Note: the PDK is modified. The flow below ran on IHP SG13G2 with a modified .lib file, in which the cells' delays, pin capacitances and power were randomly rescaled. The results are therefore not those of the original IHP SG13G2. The other PDK files (.lef, .gds, wire RC) are unchanged.

<file path="src/rtl/pio_fifo_pair_if.sv">
// PIO FIFO pair bus: TX/RX push-pull ports, join config and sticky flags.
// The system side drives TX and drains RX; the machine side does the opposite.
interface pio_fifo_pair_if #(
  parameter int WIDTH = 32,
  parameter int DEPTH = 4
);
  localparam int LW = $clog2(2*DEPTH)+1;

  logic             join_tx;
  logic             join_rx;
  logic             tx_push;
  logic [WIDTH-1:0] tx_din;
  logic             tx_pull;
  logic [WIDTH-1:0] tx_dout;
  logic             tx_empty;
  logic             tx_full;
  logic [LW-1:0]    tx_level;
  logic             rx_push;
  logic [WIDTH-1:0] rx_din;
  logic             rx_pull;
  logic [WIDTH-1:0] rx_dout;
  logic             rx_empty;
  logic             rx_full;
  logic [LW-1:0]    rx_level;
  logic [3:0]       flags;
  logic [3:0]       flags_clr;

  modport master (
    output join_tx, join_rx,
    output tx_push, tx_din, tx_pull,
    output rx_push, rx_din, rx_pull,
    output flags_clr,
    input  tx_dout, tx_empty, tx_full, tx_level,
    input  rx_dout, rx_empty, rx_full, rx_level,
    input  flags
  );

  modport slave (
    input  join_tx, join_rx,
    input  tx_push, tx_din, tx_pull,
    input  rx_push, rx_din, rx_pull,
    input  flags_clr,
    output tx_dout, tx_empty, tx_full, tx_level,
    output rx_dout, rx_empty, rx_full, rx_level,
    output flags
  );
endinterface

</file>
<file path="src/rtl/pio_fifo_pair.sv">
// TX/RX FIFO pair sharing two DEPTH banks; a join hands both banks to one side.
// Side 0 is TX, side 1 is RX; a mode change flushes both sides for one cycle.
module pio_fifo_pair #(
  parameter int WIDTH = 32,
  parameter int DEPTH = 4
) (
  input  logic clk,
  input  logic reset,
  pio_fifo_pair_if.slave bus
);
  localparam int N  = 2*DEPTH;
  localparam int PW = $clog2(N);
  localparam int LW = PW+1;

  typedef enum logic [1:0] {
    M_NORM,
    M_TXJ,
    M_RXJ
  } mode_e;

  mode_e mode_q, mode_d;
  logic  flush;

  logic [WIDTH-1:0] mem [N];

  logic [LW-1:0]    cap   [2];
  logic [PW-1:0]    base  [2];
  logic [LW-1:0]    lvl_q [2];
  logic [LW-1:0]    lvl_n [2];
  logic [PW-1:0]    wp_q  [2];
  logic [PW-1:0]    rp_q  [2];
  logic [PW-1:0]    waddr [2];
  logic [PW-1:0]    raddr [2];
  logic [WIDTH-1:0] din   [2];
  logic [WIDTH-1:0] dout  [2];

  logic [1:0] push, pull;
  logic [1:0] empty, full;
  logic [1:0] acc, take;
  logic [1:0] over, under;
  logic [3:0] flags_q;

  function automatic logic [PW-1:0] bump(
    input logic [PW-1:0] p,
    input logic [LW-1:0] c
  );
    logic [LW-1:0] s;
    s = {1'b0, p} + 1'b1;
    return (s == c) ? '0 : s[PW-1:0];
  endfunction

  always_comb begin
    mode_d = M_NORM;
    unique case (1'b1)
      (bus.join_tx == bus.join_rx): mode_d = M_NORM;
      (bus.join_tx & ~bus.join_rx): mode_d = M_TXJ;
      (bus.join_rx & ~bus.join_tx): mode_d = M_RXJ;
    endcase
  end

  assign flush = (mode_q != mode_d);

  assign push = {bus.rx_push, bus.tx_push};
  assign pull = {bus.rx_pull, bus.tx_pull};
  assign din[0] = bus.tx_din;
  assign din[1] = bus.rx_din;

  // RX lives in the upper bank unless a join gives the whole ring to one side
  always_comb begin
    cap[0]  = LW'(DEPTH);
    cap[1]  = LW'(DEPTH);
    base[0] = '0;
    base[1] = PW'(DEPTH);
    unique case (mode_d)
      M_TXJ: begin
        cap[0]  = LW'(N);
        cap[1]  = '0;
        base[1] = '0;
      end
      M_RXJ: begin
        cap[0]  = '0;
        cap[1]  = LW'(N);
        base[1] = '0;
      end
      default: ;
    endcase
  end

  always_comb begin
    for (int i = 0; i < 2; i++) begin
      empty[i] = (lvl_q[i] == '0);
      full[i]  = (lvl_q[i] == cap[i]);
      take[i]  = ~flush & pull[i] & ~empty[i];
      acc[i]   = ~flush & push[i] & (~full[i] | take[i]);
      over[i]  = ~flush & push[i] & ~acc[i];
      under[i] = ~flush & pull[i] & empty[i];
      lvl_n[i] = lvl_q[i] + LW'(acc[i]) - LW'(take[i]);
      waddr[i] = base[i] + wp_q[i];
      raddr[i] = base[i] + rp_q[i];
      dout[i]  = empty[i] ? '0 : mem[raddr[i]];
    end
  end

  always_ff @(posedge clk) begin
    mode_q <= mode_d;
    if (reset) begin
      flags_q <= '0;
      for (int i = 0; i < 2; i++) begin
        lvl_q[i] <= '0;
        wp_q[i]  <= '0;
        rp_q[i]  <= '0;
      end
    end else begin
      flags_q <= (flags_q & ~bus.flags_clr) |
                 {under[1], over[1], under[0], over[0]};
      for (int i = 0; i < 2; i++) begin
        if (flush) begin
          lvl_q[i] <= '0;
          wp_q[i]  <= '0;
          rp_q[i]  <= '0;
        end else begin
          lvl_q[i] <= lvl_n[i];
          if (acc[i])  wp_q[i] <= bump(wp_q[i], cap[i]);
          if (take[i]) rp_q[i] <= bump(rp_q[i], cap[i]);
        end
      end
    end
  end

  always_ff @(posedge clk) begin
    for (int i = 0; i < 2; i++)
      if (acc[i] & ~reset) mem[waddr[i]] <= din[i];
  end

  assign bus.tx_dout  = dout[0];
  assign bus.tx_empty = empty[0];
  assign bus.tx_full  = full[0];
  assign bus.tx_level = lvl_q[0];
  assign bus.rx_dout  = dout[1];
  assign bus.rx_empty = empty[1];
  assign bus.rx_full  = full[1];
  assign bus.rx_level = lvl_q[1];
  assign bus.flags    = flags_q;
endmodule

</file>
<file path="src/flat_wrapper.sv">
// flat-port wrapper written by rule: the top's interface ports become plain ports
module pio_fifo_pair_flat 
#(
  parameter int WIDTH = 32,
  parameter int DEPTH = 4
)
  (clk, reset, bus_join_tx, bus_join_rx, bus_tx_push, bus_tx_din, bus_tx_pull, bus_rx_push, bus_rx_din, bus_rx_pull, bus_flags_clr, bus_tx_dout, bus_tx_empty, bus_tx_full, bus_tx_level, bus_rx_dout, bus_rx_empty, bus_rx_full, bus_rx_level, bus_flags);
  pio_fifo_pair_if #(.WIDTH(WIDTH), .DEPTH(DEPTH)) bus_i ();
  input  logic clk;
  input  logic reset;
  input wire logic [$bits(bus_i.join_tx)-1:0] bus_join_tx;
  input wire logic [$bits(bus_i.join_rx)-1:0] bus_join_rx;
  input wire logic [$bits(bus_i.tx_push)-1:0] bus_tx_push;
  input wire logic [$bits(bus_i.tx_din)-1:0] bus_tx_din;
  input wire logic [$bits(bus_i.tx_pull)-1:0] bus_tx_pull;
  input wire logic [$bits(bus_i.rx_push)-1:0] bus_rx_push;
  input wire logic [$bits(bus_i.rx_din)-1:0] bus_rx_din;
  input wire logic [$bits(bus_i.rx_pull)-1:0] bus_rx_pull;
  input wire logic [$bits(bus_i.flags_clr)-1:0] bus_flags_clr;
  output wire logic [$bits(bus_i.tx_dout)-1:0] bus_tx_dout;
  output wire logic [$bits(bus_i.tx_empty)-1:0] bus_tx_empty;
  output wire logic [$bits(bus_i.tx_full)-1:0] bus_tx_full;
  output wire logic [$bits(bus_i.tx_level)-1:0] bus_tx_level;
  output wire logic [$bits(bus_i.rx_dout)-1:0] bus_rx_dout;
  output wire logic [$bits(bus_i.rx_empty)-1:0] bus_rx_empty;
  output wire logic [$bits(bus_i.rx_full)-1:0] bus_rx_full;
  output wire logic [$bits(bus_i.rx_level)-1:0] bus_rx_level;
  output wire logic [$bits(bus_i.flags)-1:0] bus_flags;
  assign bus_i.join_tx = bus_join_tx;
  assign bus_i.join_rx = bus_join_rx;
  assign bus_i.tx_push = bus_tx_push;
  assign bus_i.tx_din = bus_tx_din;
  assign bus_i.tx_pull = bus_tx_pull;
  assign bus_i.rx_push = bus_rx_push;
  assign bus_i.rx_din = bus_rx_din;
  assign bus_i.rx_pull = bus_rx_pull;
  assign bus_i.flags_clr = bus_flags_clr;
  assign bus_tx_dout = bus_i.tx_dout;
  assign bus_tx_empty = bus_i.tx_empty;
  assign bus_tx_full = bus_i.tx_full;
  assign bus_tx_level = bus_i.tx_level;
  assign bus_rx_dout = bus_i.rx_dout;
  assign bus_rx_empty = bus_i.rx_empty;
  assign bus_rx_full = bus_i.rx_full;
  assign bus_rx_level = bus_i.rx_level;
  assign bus_flags = bus_i.flags;
  pio_fifo_pair #(.WIDTH(WIDTH), .DEPTH(DEPTH)) u_core (.clk(clk), .reset(reset), .bus(bus_i));
endmodule
</file>
<file path="config.mk">
export PLATFORM = ihp-sg13g2
export DESIGN_NAME = pio_fifo_pair_flat
export DESIGN_NICKNAME = d
export VERILOG_FILES = /design/src/rtl/pio_fifo_pair_if.sv /design/src/rtl/pio_fifo_pair.sv /design/src/flat_wrapper.sv
export SDC_FILE = /design/constraint.sdc
export NUM_CORES = 1
export LEC_CHECK = 0
export BUFFER_PORTS_ARGS = -buffer_cell sg13g2_buf_2
export CORE_UTILIZATION = 40
export DETAILED_ROUTE_END_ITERATION = 6
export GPL_ROUTABILITY_DRIVEN = 0
export LIB_FILES = /design/modified/sg13g2_stdcell_typ_1p20V_25C.lib
export PLACE_DENSITY_LB_ADDON = 0.05
export SYNTH_ARGS = -nofsm -noshare
export SYNTH_HDL_FRONTEND = slang
export SYNTH_SLANG_ARGS = --single-unit
</file>
<file path="constraint.sdc">
create_clock -name clk -period 2.95 [get_ports clk]
set_clock_uncertainty 0.15 [all_clocks]
set_input_delay 0.4425 -clock clk [delete_from_list [all_inputs] [get_ports clk]]
set_output_delay 0.4425 -clock clk [all_outputs]
set_load 0.03 [all_outputs]
</file>
<file path="ihp-sg13g2_excerpts/config.mk">
# From ihp-sg13g2/config.mk (excerpt)
# The design's config.mk overrides what is set with ?=.
export DONT_USE_CELLS += \
sg13g2_lgcp_1 \
sg13g2_sighold \
sg13g2_slgcp_1 \
sg13g2_dfrbp_2
export MIN_ROUTING_LAYER    ?= Metal2
export MAX_ROUTING_LAYER    ?= Metal5
</file>
<file path="ihp-sg13g2_excerpts/tech.lef">
# From ihp-sg13g2/lef/sg13g2_tech.lef (excerpt)
LAYER Metal1
  TYPE ROUTING ;
  DIRECTION HORIZONTAL ;
  PITCH 0.42 ;
  WIDTH 0.16 ;
END Metal1
LAYER Metal2
  TYPE ROUTING ;
  DIRECTION VERTICAL ;
  PITCH 0.48 ;
  WIDTH 0.20 ;
END Metal2
LAYER Metal3
  TYPE ROUTING ;
  DIRECTION HORIZONTAL ;
  PITCH 0.42 ;
  WIDTH 0.20 ;
END Metal3
LAYER Metal4
  TYPE ROUTING ;
  DIRECTION VERTICAL ;
  PITCH 0.48 ;
  WIDTH 0.20 ;
END Metal4
LAYER Metal5
  TYPE ROUTING ;
  DIRECTION HORIZONTAL ;
  PITCH 0.42 ;
  WIDTH 0.20 ;
END Metal5
# From ihp-sg13g2/lef/sg13g2_stdcell.lef (excerpt)
SITE CoreSite
  CLASS CORE ;
  SIZE 0.48 BY 3.78 ;
END CoreSite
</file>
<file path="ihp-sg13g2_excerpts/setRC.tcl">
# From ihp-sg13g2/setRC.tcl (excerpt)
# Resistance in kohm and capacitance in pF, per um of wire. Final timing uses extracted values instead.
set_layer_rc -layer Metal2 -resistance 2.53519E-03 -capacitance 1.69121E-04
set_layer_rc -layer Metal3 -resistance 1.54329E-03 -capacitance 1.82832E-04
set_layer_rc -layer Metal4 -resistance 6.31424E-04 -capacitance 1.66454E-04
set_layer_rc -layer Metal5 -resistance 6.84051E-04 -capacitance 8.57431E-05
set_wire_rc -signal -resistance 2.07259E-03 -capacitance 1.73072E-04
set_wire_rc -clock -resistance 2.48603E-03 -capacitance 1.44812E-04
</file>
<file path="ihp-sg13g2_excerpts/modified/cells.lib">
/* Modified .lib (not the original IHP SG13G2 values) */
/* Excerpt of the modified library that the flow read. Cells: for some kinds of gate, the type with
   the most total area after synthesis (run 1). Some cells of the worst setup path after layout (run
   1) are included. Delay tables are given for some arcs of that path, cut to the rows and columns
   near its slews and loads. Where several tables fit an arc's edges, the slowest sets its delay;
   tables that set no delay on this path are left out. The other tables are samples, cut to their
   first index points. Everything else is left out. */
/* /design/modified/sg13g2_stdcell_typ_1p20V_25C.lib (modified) */
library (sg13g2_stdcell_typ_1p20V_25C) {
  delay_model : table_lookup;
  capacitive_load_unit (1,pf);
  leakage_power_unit : "1pW";
  time_unit : "1ns";
  voltage_unit : "1V";
  nom_voltage : 1.2;
  power_lut_template (POWER_7x7ds1) {
    variable_1 : input_transition_time;
    variable_2 : total_output_net_capacitance;
  }
  lu_table_template (TIMING_DELAY_7x7ds1) {
    variable_1 : input_net_transition;
    variable_2 : total_output_net_capacitance;
  }
  power_lut_template (passive_POWER_7x1ds1) {
    variable_1 : input_transition_time;
  }
  cell (sg13g2_a21oi_1) {
    area : 9.072;
    cell_leakage_power : 58.3833;
    pin (Y) {
      direction : "output";
      function : "!((A1*A2)+B1)";
    }
    pin (A1) {
      direction : "input";
      capacitance : 0.00328517;
    }
    pin (A2) {
      direction : "input";
      capacitance : 0.00332394;
    }
    pin (B1) {
      direction : "input";
      capacitance : 0.00313734;
    }
  }
  cell (sg13g2_a21oi_2) {
    area : 14.5152;
    pin (Y) {
      direction : "output";
      function : "!((A1*A2)+B1)";
      timing () {
        related_pin : "A2";
        timing_sense : negative_unate;
        timing_type : combinational;
        cell_rise (TIMING_DELAY_7x7ds1) {
          index_1 ("0.0966, 0.174, 0.3294");
          index_2 ("0.001, 0.0468");
          values ( \
            "0.142958, 0.398318", \
            "0.172054, 0.448978", \
            "0.209378, 0.538465" \
          );
        }
      }
    }
    pin (A1) {
      direction : "input";
      capacitance : 0.00633621;
    }
    pin (A2) {
      direction : "input";
      capacitance : 0.00662751;
    }
    pin (B1) {
      direction : "input";
      capacitance : 0.00614772;
    }
  }
  cell (sg13g2_and2_1) {
    area : 9.072;
    cell_leakage_power : 52.2918;
    pin (X) {
      direction : "output";
      function : "(A*B)";
      timing () {
        related_pin : "A";
        timing_sense : positive_unate;
        timing_type : combinational;
        cell_rise (TIMING_DELAY_7x7ds1) {
          index_1 ("0.0186, 0.0966");
          index_2 ("0.001, 0.0234");
          values ( \
            "0.0828719, 0.168853", \
            "0.123109, 0.210306" \
          );
        }
      }
    }
    pin (A) {
      direction : "input";
      capacitance : 0.00213575;
    }
    pin (B) {
      direction : "input";
      capacitance : 0.00213034;
    }
  }
  cell (sg13g2_buf_1) {
    area : 7.2576;
    pin (X) {
      direction : "output";
      function : "A";
      timing () {
        related_pin : "A";
        timing_sense : positive_unate;
        timing_type : combinational;
        cell_fall (TIMING_DELAY_7x7ds1) {
          index_1 ("0.0186, 0.0966, 0.174");
          index_2 ("0.001, 0.0234, 0.039");
          values ( \
            "0.0779935, 0.159679, 0.211306", \
            "0.126512, 0.210361, 0.262086", \
            "0.156023, 0.241927, 0.293813" \
          );
        }
      }
    }
    pin (A) {
      direction : "input";
      capacitance : 0.00183335;
    }
  }
  cell (sg13g2_buf_8) {
    area : 23.5872;
    cell_leakage_power : 346.345;
    pin (X) {
      direction : "output";
      function : "A";
      internal_power () {
        related_pin : "A";
        rise_power (POWER_7x7ds1) {
          index_1 ("0.0186, 0.0966, 0.174");
          index_2 ("0.001, 0.1872");
          values ( \
            "0.0239889, 0.0267325", \
            "0.0235164, 0.0254148", \
            "0.0238116, 0.0250175" \
          );
        }
      }
    }
    pin (A) {
      direction : "input";
      capacitance : 0.00693828;
    }
  }
  cell (sg13g2_dfrbpq_1) {
    area : 48.9888;
    cell_leakage_power : 204.206;
    pin (Q) {
      direction : "output";
      function : "IQ";
      timing () {
        related_pin : "CLK";
        timing_sense : non_unate;
        timing_type : rising_edge;
        cell_rise (TIMING_DELAY_7x7ds1) {
          index_1 ("0.0186, 0.0966");
          index_2 ("0.001, 0.0234, 0.039");
          values ( \
            "0.253225, 0.358921, 0.429093", \
            "0.31409, 0.420717, 0.491077" \
          );
        }
      }
    }
    pin (CLK) {
      direction : "input";
      capacitance : 0.00224344;
      internal_power () {
        rise_power (passive_POWER_7x1ds1) {
          index_1 ("0.0186, 0.0966");
          values ( \
            "0.0086165, 0.00831519" \
          );
        }
      }
    }
    pin (D) {
      direction : "input";
      capacitance : 0.00114989;
    }
    pin (RESET_B) {
      direction : "input";
      capacitance : 0.00412019;
    }
    ff (IQ,IQN) {
      clear : "RESET_B'";
      clocked_on : "CLK";
      next_state : "D";
    }
  }
  cell (sg13g2_inv_1) {
    area : 5.4432;
    cell_leakage_power : 40.9521;
    pin (Y) {
      direction : "output";
      function : "!(A)";
      timing () {
        related_pin : "A";
        timing_sense : negative_unate;
        timing_type : combinational;
        cell_rise (TIMING_DELAY_7x7ds1) {
          index_1 ("0.0186, 0.0966");
          index_2 ("0.001, 0.0234");
          values ( \
            "0.0298188, 0.123101", \
            "0.0577584, 0.1847" \
          );
        }
      }
    }
    pin (A) {
      direction : "input";
      capacitance : 0.00243733;
    }
  }
  cell (sg13g2_mux2_1) {
    area : 18.144;
    cell_leakage_power : 162.584;
    pin (X) {
      direction : "output";
      function : "(!S*A0)+(S*A1)";
      timing () {
        related_pin : "A0";
        timing_sense : positive_unate;
        timing_type : combinational;
        cell_rise (TIMING_DELAY_7x7ds1) {
          index_1 ("0.0186, 0.0966");
          index_2 ("0.001, 0.0234");
          values ( \
            "0.115088, 0.217964", \
            "0.166823, 0.270183" \
          );
        }
      }
      internal_power () {
        related_pin : "S";
        rise_power (POWER_7x7ds1) {
          index_1 ("0.0186, 0.0966, 0.174");
          index_2 ("0.001, 0.0234, 0.039");
          values ( \
            "0.00807833, 0.00841706, 0.00844153", \
            "0.00799703, 0.00831859, 0.00837057", \
            "0.00796926, 0.00822781, 0.00828263" \
          );
        }
      }
    }
    pin (A0) {
      direction : "input";
      capacitance : 0.00328105;
    }
    pin (A1) {
      direction : "input";
      capacitance : 0.00340384;
    }
    pin (S) {
      direction : "input";
      capacitance : 0.00595937;
    }
  }
  cell (sg13g2_nand2_1) {
    area : 7.2576;
    cell_leakage_power : 35.7481;
    pin (Y) {
      direction : "output";
      function : "!(A*B)";
      timing () {
        related_pin : "A";
        timing_sense : negative_unate;
        timing_type : combinational;
        cell_fall (TIMING_DELAY_7x7ds1) {
          index_1 ("0.0186, 0.0966, 0.174");
          index_2 ("0.001, 0.0234, 0.039");
          values ( \
            "0.0385911, 0.158902, 0.24049", \
            "0.0677519, 0.211967, 0.294627", \
            "0.0841891, 0.257533, 0.345843" \
          );
        }
      }
    }
    pin (A) {
      direction : "input";
      capacitance : 0.00259734;
    }
    pin (B) {
      direction : "input";
      capacitance : 0.00268031;
    }
  }
  cell (sg13g2_nor2_1) {
    area : 7.2576;
    cell_leakage_power : 63.0219;
    pin (Y) {
      direction : "output";
      function : "!(A+B)";
    }
    pin (A) {
      direction : "input";
      capacitance : 0.00270621;
    }
    pin (B) {
      direction : "input";
      capacitance : 0.00259796;
    }
  }
  cell (sg13g2_nor2_2) {
    area : 10.8864;
    pin (Y) {
      direction : "output";
      function : "!(A+B)";
      timing () {
        related_pin : "A";
        timing_sense : negative_unate;
        timing_type : combinational;
        cell_rise (TIMING_DELAY_7x7ds1) {
          index_1 ("0.0186, 0.0966");
          index_2 ("0.0234, 0.039");
          values ( \
            "0.112575, 0.160654", \
            "0.145112, 0.194034" \
          );
        }
      }
    }
    pin (A) {
      direction : "input";
      capacitance : 0.00516495;
    }
    pin (B) {
      direction : "input";
      capacitance : 0.00498784;
    }
  }
  cell (sg13g2_nor2b_2) {
    area : 12.7008;
    pin (Y) {
      direction : "output";
      function : "!(A+!B_N)";
      timing () {
        related_pin : "B_N";
        timing_sense : positive_unate;
        timing_type : combinational;
        cell_fall (TIMING_DELAY_7x7ds1) {
          index_1 ("0.0186, 0.0966");
          index_2 ("0.001, 0.0468, 0.078");
          values ( \
            "0.0742526, 0.137564, 0.17586", \
            "0.11325, 0.177674, 0.216043" \
          );
        }
      }
    }
    pin (A) {
      direction : "input";
      capacitance : 0.00504777;
    }
    pin (B_N) {
      direction : "input";
      capacitance : 0.00238562;
    }
  }
  cell (sg13g2_o21ai_1) {
    area : 9.072;
    cell_leakage_power : 54.4552;
    pin (Y) {
      direction : "output";
      function : "!((A1+A2)*B1)";
      timing () {
        related_pin : "A1";
        timing_sense : negative_unate;
        timing_type : combinational;
        cell_rise (TIMING_DELAY_7x7ds1) {
          index_1 ("0.0186, 0.0966");
          index_2 ("0.001, 0.0234");
          values ( \
            "0.130341, 0.436073", \
            "0.185929, 0.499262" \
          );
        }
      }
    }
    pin (A1) {
      direction : "input";
      capacitance : 0.00300068;
    }
    pin (A2) {
      direction : "input";
      capacitance : 0.00297313;
    }
    pin (B1) {
      direction : "input";
      capacitance : 0.00285657;
    }
  }
  cell (sg13g2_or4_1) {
    area : 14.5152;
    cell_leakage_power : 76.9476;
    pin (X) {
      direction : "output";
      function : "(A+B+C+D)";
      timing () {
        related_pin : "A";
        timing_sense : positive_unate;
        timing_type : combinational;
        cell_rise (TIMING_DELAY_7x7ds1) {
          index_1 ("0.0186, 0.0966");
          index_2 ("0.001, 0.0234, 0.039");
          values ( \
            "0.0911925, 0.185208, 0.244858", \
            "0.149351, 0.243159, 0.302829" \
          );
        }
      }
    }
    pin (A) {
      direction : "input";
      capacitance : 0.00243258;
    }
    pin (B) {
      direction : "input";
      capacitance : 0.00234732;
    }
    pin (C) {
      direction : "input";
      capacitance : 0.00231653;
    }
    pin (D) {
      direction : "input";
      capacitance : 0.00223935;
    }
  }
  cell (sg13g2_tiehi) {
    area : 7.2576;
    cell_leakage_power : 38.3236;
    pin (L_HI) {
      direction : "output";
      function : "1";
    }
  }
  cell (sg13g2_xnor2_1) {
    area : 14.5152;
    cell_leakage_power : 116.86;
    pin (Y) {
      direction : "output";
      function : "!(A^B)";
    }
    pin (A) {
      direction : "input";
      capacitance : 0.00640884;
    }
    pin (B) {
      direction : "input";
      capacitance : 0.00580067;
    }
  }
  cell (sg13g2_xor2_1) {
    area : 14.5152;
    pin (X) {
      direction : "output";
      function : "(A^B)";
      timing () {
        related_pin : "B";
        timing_sense : positive_unate;
        timing_type : combinational;
        when : "!A";
        cell_rise (TIMING_DELAY_7x7ds1) {
          index_1 ("0.0966, 0.174");
          index_2 ("0.001, 0.0234");
          values ( \
            "0.136967, 0.305518", \
            "0.164434, 0.333083" \
          );
        }
      }
    }
    pin (A) {
      direction : "input";
      capacitance : 0.00654961;
    }
    pin (B) {
      direction : "input";
      capacitance : 0.0058546;
    }
  }
}
</file>
The following results are with the modified .lib, not the original.
# Yosys cells after proc, flatten, opt, wreduce, memory -nomap -nowiden
# Memories as Yosys holds them, arrays and structs flattened.
# Index checks and enable logic that the tools add are counted.
# op_classes
addsub	10
n_mul	0
div	0
magnitude_cmp	0
n_eq_ne	10
n_shift	0
muxes	49
n_bitwise	43
n_reduce_logical	3
# ops
operator	count
2-to-1 mux 32 bit	2
2-to-1 mux 3 bit	13
2-to-1 mux 1 bit	28
equality test 4 bit	6
adder 3 x 1 -> 4 bit, second input constant	4
AND 1 bit	16
2-to-1 mux 4 bit	4
one-hot mux 8 bit (2 select lines)	1
bitwise OR 1 bit	14
inverter 1 bit	10
adder 4 x 1 -> 4 bit	2
zero test 4 bit	2
subtractor 4 x 1 -> 4 bit	2
adder 3 bit	2
one-hot mux 2 bit (3 select lines)	1
AND 4 bit	1
inverter 4 bit	1
bitwise OR 4 bit	1
equality test 2 x 1 -> 1 bit, second input constant	1
equality test 2 bit, second input constant	1
!= test 2 bit	1
OR reduction 2 bit	1
equality test 1 bit	1
# word_totals
regBits	6
latch_bits	0
ram_bits	276
romBits	0
input_bits	76
out_inout_bits	80
elab_cells	121
n_memories	4
# memory_table
memory	depth	word_bits	read_ports	rd_clocked_by_memory_dff	wr	line_no	rtl
u_core.mem	8	32	2	0	2	pio_fifo_pair.sv:24	logic [WIDTH-1:0] mem [N];
u_core.lvl_q	2	4	2	0	2	pio_fifo_pair.sv:28	logic [LW-1:0] lvl_q [2];
u_core.rp_q	2	3	2	0	2	pio_fifo_pair.sv:31	logic [PW-1:0] rp_q [2];
u_core.wp_q	2	3	2	0	2	pio_fifo_pair.sv:30	logic [PW-1:0] wp_q [2];

# Logic depth before layout (Yosys ltp)
# Gate-level depths: netlist (run 1).
# logic_depth
depth_word	14
depth_mapped	13
depth_no_buf	6

# Least setup slack after synthesis (run 1)
# Ideal clock, no wire load.
# synth_path
path_type	input port to flip-flop
from	input port bus_join_rx
to	memory u_core.mem[1][10]
setup_time_ns	0.208
arrival_time_ns	2.347
t_required_ns	2.592
path_slack_ns	0.245
cell_stages	12
n_path_buf	6
path_cell_list	buf_16 nor2b_2 buf_8 a221oi_1 buf_4 or2_1 buf_8 nor4_1 buf_2 buf_4 mux2_1 mux2_1
# synth_lines
element	line_no	rtl
from (decl)	flat_wrapper.sv:12	input wire logic [$bits(bus_i.join_rx)-1:0] bus_join_rx;
to (decl)	pio_fifo_pair.sv:24	

# Worst setup path in the final report (run 1)
# layout_path
from	input port bus_join_tx
to	output port bus_rx_dout[3]
# layout_between
elab_chain_cells	9
word_cells_on_any_way	12
classes_between	add/sub: 1; eq/ne: 3; mux: 3; bitwise: 3; reduce/logical: 1; memory: 1
# layout_rtl
element	line_no	rtl
from (decl)	flat_wrapper.sv:11	input wire logic [$bits(bus_i.join_tx)-1:0] bus_join_tx;
inverter 1 bit	pio_fifo_pair.sv:57	(bus.join_rx & ~bus.join_tx): mode_d = M_RXJ;
AND 1 bit	pio_fifo_pair.sv:57	
one-hot mux 2 bit (3 select lines) (*)	pio_fifo_pair.sv:54	unique case (1'b1)
named net u_core.mode_d[0]	pio_fifo_pair.sv:21	mode_e mode_q, mode_d;
equality test 2 x 1 -> 1 bit or equality test 2 bit (tied branches)	pio_fifo_pair.sv:74	unique case (mode_d)
OR reduction 2 bit (no line) (*)	-	
2-to-1 mux 3 bit (*)	pio_fifo_pair.sv:74	
adder 3 bit (*)	pio_fifo_pair.sv:99	raddr[i] = base[i] + rp_q[i];
memory (8 x 32 bit) (*)	-	
2-to-1 mux 32 bit (*)	pio_fifo_pair.sv:100	dout[i] = empty[i] ? '0 : mem[raddr[i]];
to (decl)	flat_wrapper.sv:24	output wire logic [$bits(bus_i.rx_dout)-1:0] bus_rx_dout;
# Mark *: on every way through the listed nets, which the timed path passes. The rest lies on a longest branch.

# Use of the excerpt's cells after synthesis (run 1)
# synth_cells_by_type
cell	count	area_um2
dfrbpq_1	282	13814.8
mux2_1	514	9326.0
buf_8	44	1037.8
buf_1	129	936.2
nand2_1	116	841.9
a21oi_1	80	725.8
nor2_1	28	203.2
xnor2_1	8	116.1
xor2_1	7	101.6
and2_1	7	63.5
o21ai_1	7	63.5
inv_1	8	43.5
or4_1	2	29.0
nor2b_2	2	25.4
tiehi	1	7.3
types not in the excerpt (19)	277	6676.8
total	1512	34012.6

# Slew, load and delay along the final worst setup path (run 1)
# Extracted parasitics: loads include the wires, and delays are computed at the effective capacitance, not at the whole load.
# layout_launch
path_type	input port to output port
port_arrival_ns	0.4425
# layout_arcs
cell	arc	edge_in_out	wire_delay_in_ns	input_slew_ns	fanout	load_pF	arc_delay_ns
buf_2	A to X	fall to fall	0.0001	0.0001	7	0.0281	0.1311
nor2b_2	B_N to Y	fall to fall	0.0002	0.0804	2	0.0103	0.1182
buf_1	A to X	fall to fall	0.0000	0.0363	2	0.0092	0.1191
nor2_2	A to Y	fall to rise	0.0001	0.0558	3	0.0286	0.1439
xor2_1	B to X	rise to rise	0.0009	0.1416	2	0.0119	0.2349
buf_2	A to X	rise to rise	0.0000	0.1746	1	0.0089	0.1930
buf_8	A to X	rise to rise	0.0001	0.0534	6	0.0576	0.1392
buf_1	A to X	rise to rise	0.0041	0.0621	2	0.0143	0.1588
nand2_1	A to Y	rise to fall	0.0002	0.0988	1	0.0120	0.1395
a21oi_2	A2 to Y	fall to rise	0.0002	0.1140	1	0.0060	0.1780
buf_2	A to X	rise to rise	0.0001	0.1364	1	0.0356	0.2368
# layout_path_end
arrival_time_ns	2.2418
t_required_ns	2.3575
path_slack_ns	0.1156

The following results are with the modified .lib, not the original.
==> results of run 1 <==
## tightest hold or removal path: stages
cell	delay [ns]
buf_2	0.07
nand2b_1	0.09
a21oi_1	0.09
## stage by stage
step	setup WS, ns	util, %	total power, mW	instance area (um2)
floorplan	0.2453	-	6.018	36050
global placement	-1.508	44.61	6.345	37280
detailed placement	-1.344	44.61	6.363	37280
CTS	-0.008575	48.13	9.101	40220
global route	-0.02994	49.47	9.471	41340
finish	0.1156	49.47	9.100	41340
## kinds of logic after synthesis
family          count (synthesis)  share of synthesized area, %
compound gates                 99                         2.773
buf+inv                       226                         8.092
other cells                     1                       0.02134
flops                         282                         40.62
mux                           642                         41.76
simple gates                  247                         6.097
xor+xnor                       15                        0.6401
## sequential cells by signal, summed over array words and instances, names as in the netlist
name,flops
u_core.rp_q,6
u_core.mode_q,2
u_core.lvl_q,8
u_core.mem,256
u_core.bus.flags,4
u_core.wp_q,6
## power groups by stage
stage | registers, mW | clock network [mW] | logic (mW)
2_1_floorplan | 4.78 | 0 | 1.24
3_3_place_gp | 4.87 | 0 | 1.48
6_report | 4.83 | 2.72 | 1.55
5_1_grt | 4.87 | 2.90 | 1.70
3_5_place_dp | 4.88 | 0 | 1.49
4_1_cts | 4.83 | 2.75 | 1.52
## what timing repair did
action                     4_1_cts  5_1_grt
setup endpoints to repair      315      282
pin swaps                        9       23
hold endpoints to repair         0        0
resized for setup              118      166
setup buffers                   11       12
## metal layers
metal	global-route usage (%)	vias up	part of all wire [%]
Metal1	-	6760	-
Metal5	0	-	0
Metal2	23.28	6023	53
Metal3	16.07	154	45
Metal4	0.1871	0	1.7
## cell usage in the layout (no fill, tap or decap), drive strengths merged, types with 8 or more instances in the layout
cell	Yosys	routed
a21oi	80	80
nor4	9	9
nand2	116	116
nand2b	43	43
nor3	10	10
mux4	128	128
xnor2	8	8
dfrbpq	282	282
nor2	28	28
nor2b	14	14
buf	217	536
mux2	514	514
tiehi	1	282
inv	9	9
## worst paths after layout
check                                 startpoint                        endpoint  slack [ns]  cells past startpoint
setup reg to reg   u_core.lvl_q[1][2]$_SDFF_PN0_     u_core.mem[0][26]$_DFFE_PP_        0.13                     10
setup / recovery                     bus_join_tx                  bus_rx_dout[3]        0.12                     11
hold reg to reg   u_core.bus.flags[3]$_SDFF_PP0_  u_core.bus.flags[3]$_SDFF_PP0_        0.37                      2
hold / removal                  bus_flags_clr[3]  u_core.bus.flags[3]$_SDFF_PP0_        0.21                      3
## cell type report
class	instances	area (um2)
sequential	282	13830
inverter	9	56.25
timing repair buffer	486	5476
fill	4616	42230
clock buffer	50	2268
multi-input combinational	1003	17660
tie	282	2047
==> results.tsv, run 1 <==
metric	value	unit
CTS max path bufs	3	
class of the worst hold path	in -> reg	
Top FF cell, synth	dfrbpq_1	
ant diodes	0	
Core Area	83560	um2
die width	326.6	um
row cnt	76	
H-tree level count	3	
routed length on Metal3	36.03	mm
Worst-Margin Slew	0.3366	ns
P&R area growth vs syn	21.54	%
Final setup viols	0	
CP Class	in -> out	
status	finished clean	
layout cell share with drive strength beyond 1	21.54	%
Metal2 WL	42.72	mm
Rel. slew slack	86.58	%
Switching Share	22.13	%
CP Cell Sequence	buf_2, nor2b_2, buf_1, nor2_2, xor2_1, buf_2, buf_8, buf_1, nand2_1, a21oi_2, buf_2	
initial antenna violation count	0	
max_cap viols	0	
largest net degree at the start of global routing	9	
post-synth top area cell	dfrbpq_1	
Hold Buf Count CTS	0	
TNS Setup	0	ns
Via-to-Cell Ratio	6.125	
Final Critical Period	2.834	ns
internal power	7.084	mW
vias	12940	
synth cell count leaders	514 x mux2_1, 282 x dfrbpq_1, 129 x buf_1	
Worst setup EP type	output pin	
Hold WS	0.2067	ns
Seq/Total Area, Yosys	40.62	%
first-pass GRT wire length	116.7	mm
slowest CP cell	buf_2	
power per standard cell area	220.1	nW/um2
Die Y	326.6	um
per-cell routed wire length	37.93	um
RSZ-0062 raised after global routing	true	
vias in the first global route	14030	
Reg clk slew, reported paths	0.04	ns
Seq pwr share	53.0	%
DRC violations left	0	
count leader, synth	mux2_1	
Starting Density	40.70	%
GRT Overall Usage	9.718	%
wirelength, routed	80.11	mm
share of the synthesized area in the top cell type	40.62	%
cell family with most CP delay	buffers and inverters	
CTS sink cnt	282	
PortBufs	155	
Mapped Avg Cell Area	22.50	um2
Metal4 Wirelength	1.348	mm
antenna viol nets, final	0	
DR pass1 iterations	4	
Max rail drop VDD	3.209	mV
synth warn	1	
critical path fanouts, max	7	
mapped cell area	34010	um2
TritonCTS clock tree	done	
Unique masters post-synth	34	
Top Ports	156	
Final #Nets	2185	
Leak	1870	nW
CTS Buf Count	45	
cell count after synthesis	1512	
most used cell, CP	buf_2	
CTS root buffer	buf_16	
placed cells	2045	
CP max stage delay	0.24	ns
DPL Wire Length	61.24	mm
arrival time worst endpoint	2.24	ns
combinational power share	17.1	%
Max Slew Vio Count	0	
die area	106700	um2
required time worst endpoint	2.36	ns
max-fanout violation count	0	
maximum clock frequency	352.8	MHz
part of the cycle the worst path needs	96.08	%
CP startpoint kind	input pin	
Final Hold Viols	0	
Taps Inserted	0	
Clock Latency Late Sink	0.41	ns
Non-Filler Instances	2112	
WP buf/inv	6	
post-synthesis register bit count	282	
GRT overflow	0	
Psw	2.014	mW
drt initial violations	572	
Clk pwr share	29.9	%
dominant cells by area after synthesis	dfrbpq_1 41%, mux2_1 27%, mux4_1 14%, buf_8 3.1%, buf_1 2.8%	
No activity file was read; power rests on OpenSTA's default activity.
==> run 2, diff against run 1 <==
- clock period: 2.95 -> 3.45 ns (I/O delays scaled with it)
The following results are with the modified .lib, not the original.
==> results.tsv, run 2 (synthesized netlist as in run 1, its figures left out) <==
metric	value	unit	change
Rel. slew slack	77.47	%	-9.1 points
TritonCTS clock tree	done		
part of the cycle the worst path needs	95.81	%	
DPL Wire Length	60.56	mm	-1.1%
hold path endpoint	u_core.mode_q[1]$_DFF_P_		
DP Area	36740	um2	-1.4%
Leak	1918	nW	+2.6%
wirelength, routed	77.67	mm	-3.0%
die width	326.6	um	unchanged
total power draw	7.725	mW	-15%
CP Class	in -> out		
Max Slew Vio Count	0		unchanged
critical path fanouts, max	8		+1
per-cell routed wire length	38.32	um	+1.0%
setup ws final	0.1446	ns	+0.02896 ns
Final Critical Period	3.305	ns	
first-pass GRT wire length	113.7	mm	-2.6%
Die Y	326.6	um	unchanged
DR pass1 iterations	4		unchanged
H-tree level count	3		unchanged
power per standard cell area	197.0	nW/um2	-11%
DRC violations left	0		unchanged
arrival time worst endpoint	2.64	ns	+0.40 ns
Taps Inserted	0		unchanged
Max rail drop VDD	9.742	mV	+200%
largest net degree at the start of global routing	9		unchanged
Hold WS	0.2328	ns	+0.02605 ns
Core Area	83560	um2	unchanged
CP startpoint kind	input pin		
die area	106700	um2	unchanged
Reg-to-Reg End	u_core.mem[7][25]$_DFFE_PP_		
Final setup viols	0		unchanged
vias	12350		-4.5%
P&R area growth vs syn	15.28	%	
ant diodes	0		unchanged
max-fanout violation count	0		unchanged
Crit. Startpoint	bus_join_rx		
most common cell after layout, fill and taps aside	mux2_1		
fill count	4833		+4.7%
RSZ-0062 raised after global routing	true		
drt initial violations	580		+1.4%
CTS root buffer	buf_16		
Final Instance Area	39210	um2	-5.1%
layout cell share with drive strength beyond 1	17.22	%	-4.3 points
initial antenna violation count	0		unchanged
Place WS	-0.2068	ns	+1.137 ns
TNS Setup	0	ns	unchanged
CP Cell Sequence	buf_2, nor2b_2, nor2_1, xor2_1, buf_1, buf_1, nand2_1, a21oi_1, buf_2		
reg2reg setup slack	0.20	ns	+0.07 ns
Final Hold Viols	0		unchanged
class of the worst hold path	in -> reg		
CTS Buf Count	45		unchanged
Top Ports	156		unchanged
Starting Density	40.70	%	unchanged
PortBufs	155		unchanged
GRT overflow	0		unchanged
Final #Nets	2100		-3.9%
maximum clock frequency	302.5	MHz	
commonest non-fill, non-tap cells in the layout	514 x mux2_1, 282 x tiehi, 278 x dfrbpq_1		
CP max stage delay	0.39	ns	+0.15 ns
R2R depth	11		+1
Hold Startpoint	bus_join_tx		
CTS sink cnt	282		unchanged
vias in the first global route	13710		-2.3%
CTS max path bufs	3		unchanged
max_cap viols	0		unchanged
placed cells	1975		-3.4%
worst hold path depth	2		-1
max reg flops	256		unchanged
Non-Filler Instances	2027		-4.0%
worst r2r src	u_core.lvl_q[0][2]$_SDFF_PN0_		
Via-to-Cell Ratio	6.094		-0.52%
status	finished clean		
Worst-Margin Slew	0.5648	ns	+0.2282 ns
Hold Buf Count CTS	0		unchanged
Clock Latency Late Sink	0.42	ns	about the same
Worst setup EP type	output pin		
Reg clk slew, reported paths	0.04	ns	about the same
row cnt	76		unchanged
required time worst endpoint	2.78	ns	+0.42 ns
Core Util, Final	46.92	%	-2.5 points
slowest CP cell	buf_1		
antenna viol nets, final	0		unchanged
GRT Overall Usage	9.464	%	-0.25 points
run 2: changes by cell type in the layout (fill, tap and decap cells not counted), sizes merged:
cell  change
buf      -85
run 2: what timing repair did:
| action | CTS | global route |
|---|---|---|
| setup endpoints to repair | 28 | 124 |
| setup buffers | 0 | 2 |
| resized for setup | 10 | 29 |
| pin swaps | 0 | 0 |
run 2: how the worst max path moves through the flow:
stage / slack (ns) / endpoint
2_1_floorplan: 0.67 / u_core.mem[1][10]$_DFFE_PP_
4_1_cts: 0.004 / bus_tx_dout[4]
6_report: 0.14 / bus_rx_dout[4]
3_5_place_dp: -0.21 / u_core.mem[5][11]$_DFFE_PP_
5_1_grt: -0.02 / bus_rx_dout[4]
3_3_place_gp: -0.12 / u_core.mem[5][20]$_DFFE_PP_
run 2: cell type report:
| cell class | count | area [um2] | share of cell area [%] |
|---|---|---|---|
| Clock buffer | 50 | 2268 | 5.784 |
| Inverter | 9 | 50.80 | 0.1296 |
| Multi-Input combinational cell | 1003 | 17490 | 44.61 |
| Sequential cell | 282 | 13820 | 35.25 |
| Tie cell | 282 | 2047 | 5.220 |
| Timing Repair Buffer | 401 | 3531 | 9.005 |
run 2: metal layers:
layer   wire (um)  up-vias  part of all wire [%]  track usage [%]
Metal1          -     6576                     -                -
Metal2      41200     5686                    53            22.59
Metal3      35630       90                    46            15.85
Metal4        836        0                   1.1                0
Metal5          0        -                     0                0
run 2: report_power, final:
group / internal, mW / total (mW) / switching (mW)
Clock: 1.36 / 2.31 / 0.949
Combinational: 0.775 / 1.28 / 0.503
Sequential: 3.89 / 4.13 / 0.241
Total: 6.03 / 7.72 / 1.69
run 2: worst max-delay path: cells and delay by family:
kind	cells	cell delay, ns
xor gates and xnor gates	1	0.24
buffers and inverters	4	1.06
AOI/OAI and AO/OA	1	0.34
and+or+nand+nor	3	0.47
==> run 3, diff against run 2 <==
- CELL_PAD_IN_SITES_DETAIL_PLACEMENT: default -> 1
- CELL_PAD_IN_SITES_GLOBAL_PLACEMENT: default -> 2
The following results are with the modified .lib, not the original.
==> results.tsv, run 3 (synthesized netlist as in run 1, its figures left out) <==
metric	value	unit	change
placed cells	1955		-1.0%
Max Slew Vio Count	0		unchanged
Reg-to-Reg End	u_core.mem[5][10]$_DFFE_PP_		
Leak	1843	nW	-3.9%
setup bufs post-CTS	0		unchanged
Place WS	-0.1087	ns	+0.09807 ns
required time worst endpoint	2.78	ns	about the same
CTS Buf Count	45		unchanged
DPL Wire Length	61.34	mm	+1.3%
Max rail drop VDD	1.924	mV	-80%
vias in the first global route	13940		+1.7%
Taps Inserted	0		unchanged
GRT Overall Usage	9.639	%	+0.18 points
Core Area	83560	um2	unchanged
die width	326.6	um	unchanged
Die Y	326.6	um	unchanged
worst r2r src	u_core.lvl_q[0][3]$_SDFF_PN0_		
Clk pwr share	30.0	%	about the same
combinational power share	16.6	%	about the same
Reg clk slew, reported paths	0.04	ns	about the same
Hold Buf Count CTS	0		unchanged
PortBufs	155		unchanged
critical path fanouts, max	8		unchanged
routed length on Metal3	36.64	mm	+2.8%
most common cell after layout, fill and taps aside	mux2_1		
reg2reg setup slack	0.27	ns	+0.07 ns
Final Hold Viols	0		unchanged
Top Layer Used	Metal4		
hold path endpoint	u_core.mode_q[1]$_DFF_P_		
status	finished clean		
Worst-Margin Slew	0.6220	ns	+0.05721 ns
setup ws final	0.1482	ns	+0.003627 ns
CTS max path bufs	3		unchanged
maximum clock frequency	302.9	MHz	+0.11%
largest net degree at the start of global routing	9		unchanged
arrival time worst endpoint	2.63	ns	about the same
H-tree level count	3		unchanged
row cnt	76		unchanged
class of the worst hold path	in -> reg		
Metal2 WL	42.29	mm	+2.6%
layout cell share with drive strength beyond 1	15.66	%	-1.6 points
Metal4 Wirelength	579	um	-31%
wirelength, routed	79.51	mm	+2.4%
CTS sink cnt	282		unchanged
GRT overflow	0		unchanged
total power draw	7.735	mW	+0.13%
R2R depth	9		-2
drt initial violations	512		-12%
antenna viol nets, final	0		unchanged
max reg flops	256		unchanged
Final #Nets	2078		-1.0%
Worst setup EP type	output pin		
worst hold path depth	2		unchanged
power per standard cell area	198.6	nW/um2	+0.80%
Hold Startpoint	bus_join_tx		
RSZ-0062 raised after global routing	true		
commonest non-fill, non-tap cells in the layout	514 x mux2_1, 282 x tiehi, 281 x dfrbpq_1		
first-pass GRT wire length	116.1	mm	+2.1%
P&R area growth vs syn	14.52	%	
Starting Density	40.70	%	unchanged
vias	12380		+0.26%
per-cell routed wire length	39.65	um	+3.5%
Top Ports	156		unchanged
Clock Latency Late Sink	0.41	ns	about the same
CP Class	reg -> out		
internal power	6.030	mW	about the same
TritonCTS clock tree	done		
max-fanout violation count	0		unchanged
initial antenna violation count	0		unchanged
Psw	1.703	mW	+0.62%
ant diodes	0		unchanged
max_cap viols	0		unchanged
Rel. slew slack	75.19	%	-2.3 points
part of the cycle the worst path needs	95.70	%	-0.11 points
CP startpoint kind	flop		
CTS root buffer	buf_16		
Seq pwr share	53.4	%	about the same
DRC violations left	0		unchanged
Final Instance Area	38950	um2	-0.66%
Final Critical Period	3.302	ns	-0.003627 ns
Non-Filler Instances	2005		-1.1%
Final setup viols	0		unchanged
Switching Share	22.02	%	+0.11 points
die area	106700	um2	unchanged
DR pass1 iterations	4		unchanged
Via-to-Cell Ratio	6.177		+1.4%
DP Area	36550	um2	-0.51%
## run 3: changes by cell type in the layout (fill, tap and decap cells not counted), sizes merged
cell / before / now
buf: 451 / 429
## run 3: worst max path at each step
stage,depth (start not counted),startpoint,endpoint
3_3_place_gp,10,bus_join_rx,u_core.mem[7][13]$_DFFE_PP_
4_1_cts,6,u_core.rp_q[0][0]$_SDFFCE_PP0P_,bus_tx_dout[30]
6_report,6,u_core.rp_q[0][1]$_SDFFCE_PP0P_,bus_tx_dout[30]
2_1_floorplan,12,bus_join_rx,u_core.mem[1][10]$_DFFE_PP_
5_1_grt,6,u_core.rp_q[0][0]$_SDFFCE_PP0P_,bus_tx_dout[30]
3_5_place_dp,10,bus_join_rx,u_core.mem[6][4]$_DFFE_PP_
## run 3: power groups by stage
stage / combinational (mW) / clock [mW] / sequential (mW)
final: 1.28 / 2.32 / 4.13
after detailed placement: 1.27 / 0 / 4.17
after global placement: 1.25 / 0 / 4.16
after global routing: 1.40 / 2.49 / 4.17
after CTS: 1.28 / 2.36 / 4.13
after floorplan: 1.06 / 0 / 4.09
## run 3: final cells by class
type	instances	area, um2
Clock buffer	50	2268
Fill cell	5253	44610
Inverter	9	52.62
Multi-Input combinational cell	1003	17450
Sequential cell	282	13820
Tie cell	282	2047
Timing Repair Buffer	379	3320
## run 3: through the flow
step / hold WS (ns) / utilization [%] / setup TNS (ns)
after floorplan: 0.4149 / - / 0
after global placement: 0.3397 / 43.74 / -3.064
after detailed placement: 0.3665 / 43.74 / -2.661
after CTS: 0.1674 / 46.47 / 0
after global routing: 0.1907 / 46.61 / -0.1217
final: 0.2302 / 46.61 / 0
## run 3: what timing repair did
action | 4_1_cts | 5_1_grt
pin swaps | 0 | 1
gates resized for setup | 5 | 25
endpoints found under the setup margin | 32 | 83
## run 3: routing by layer
| metal | vias up | global-route usage [%] |
|---|---|---|
| Metal5 | - | 0 |
| Metal4 | 0 | 0.03582 |
| Metal3 | 83 | 16.23 |
| Metal2 | 5762 | 22.87 |
| Metal1 | 6539 | - |
## run 3: critical path, cell delays in order (launching register included)
cell,delay (ns)
dfrbpq_1,0.54
buf_2,0.41
buf_1,0.37
mux4_1,0.30
nand2b_1,0.11
a21oi_1,0.21
buf_2,0.27
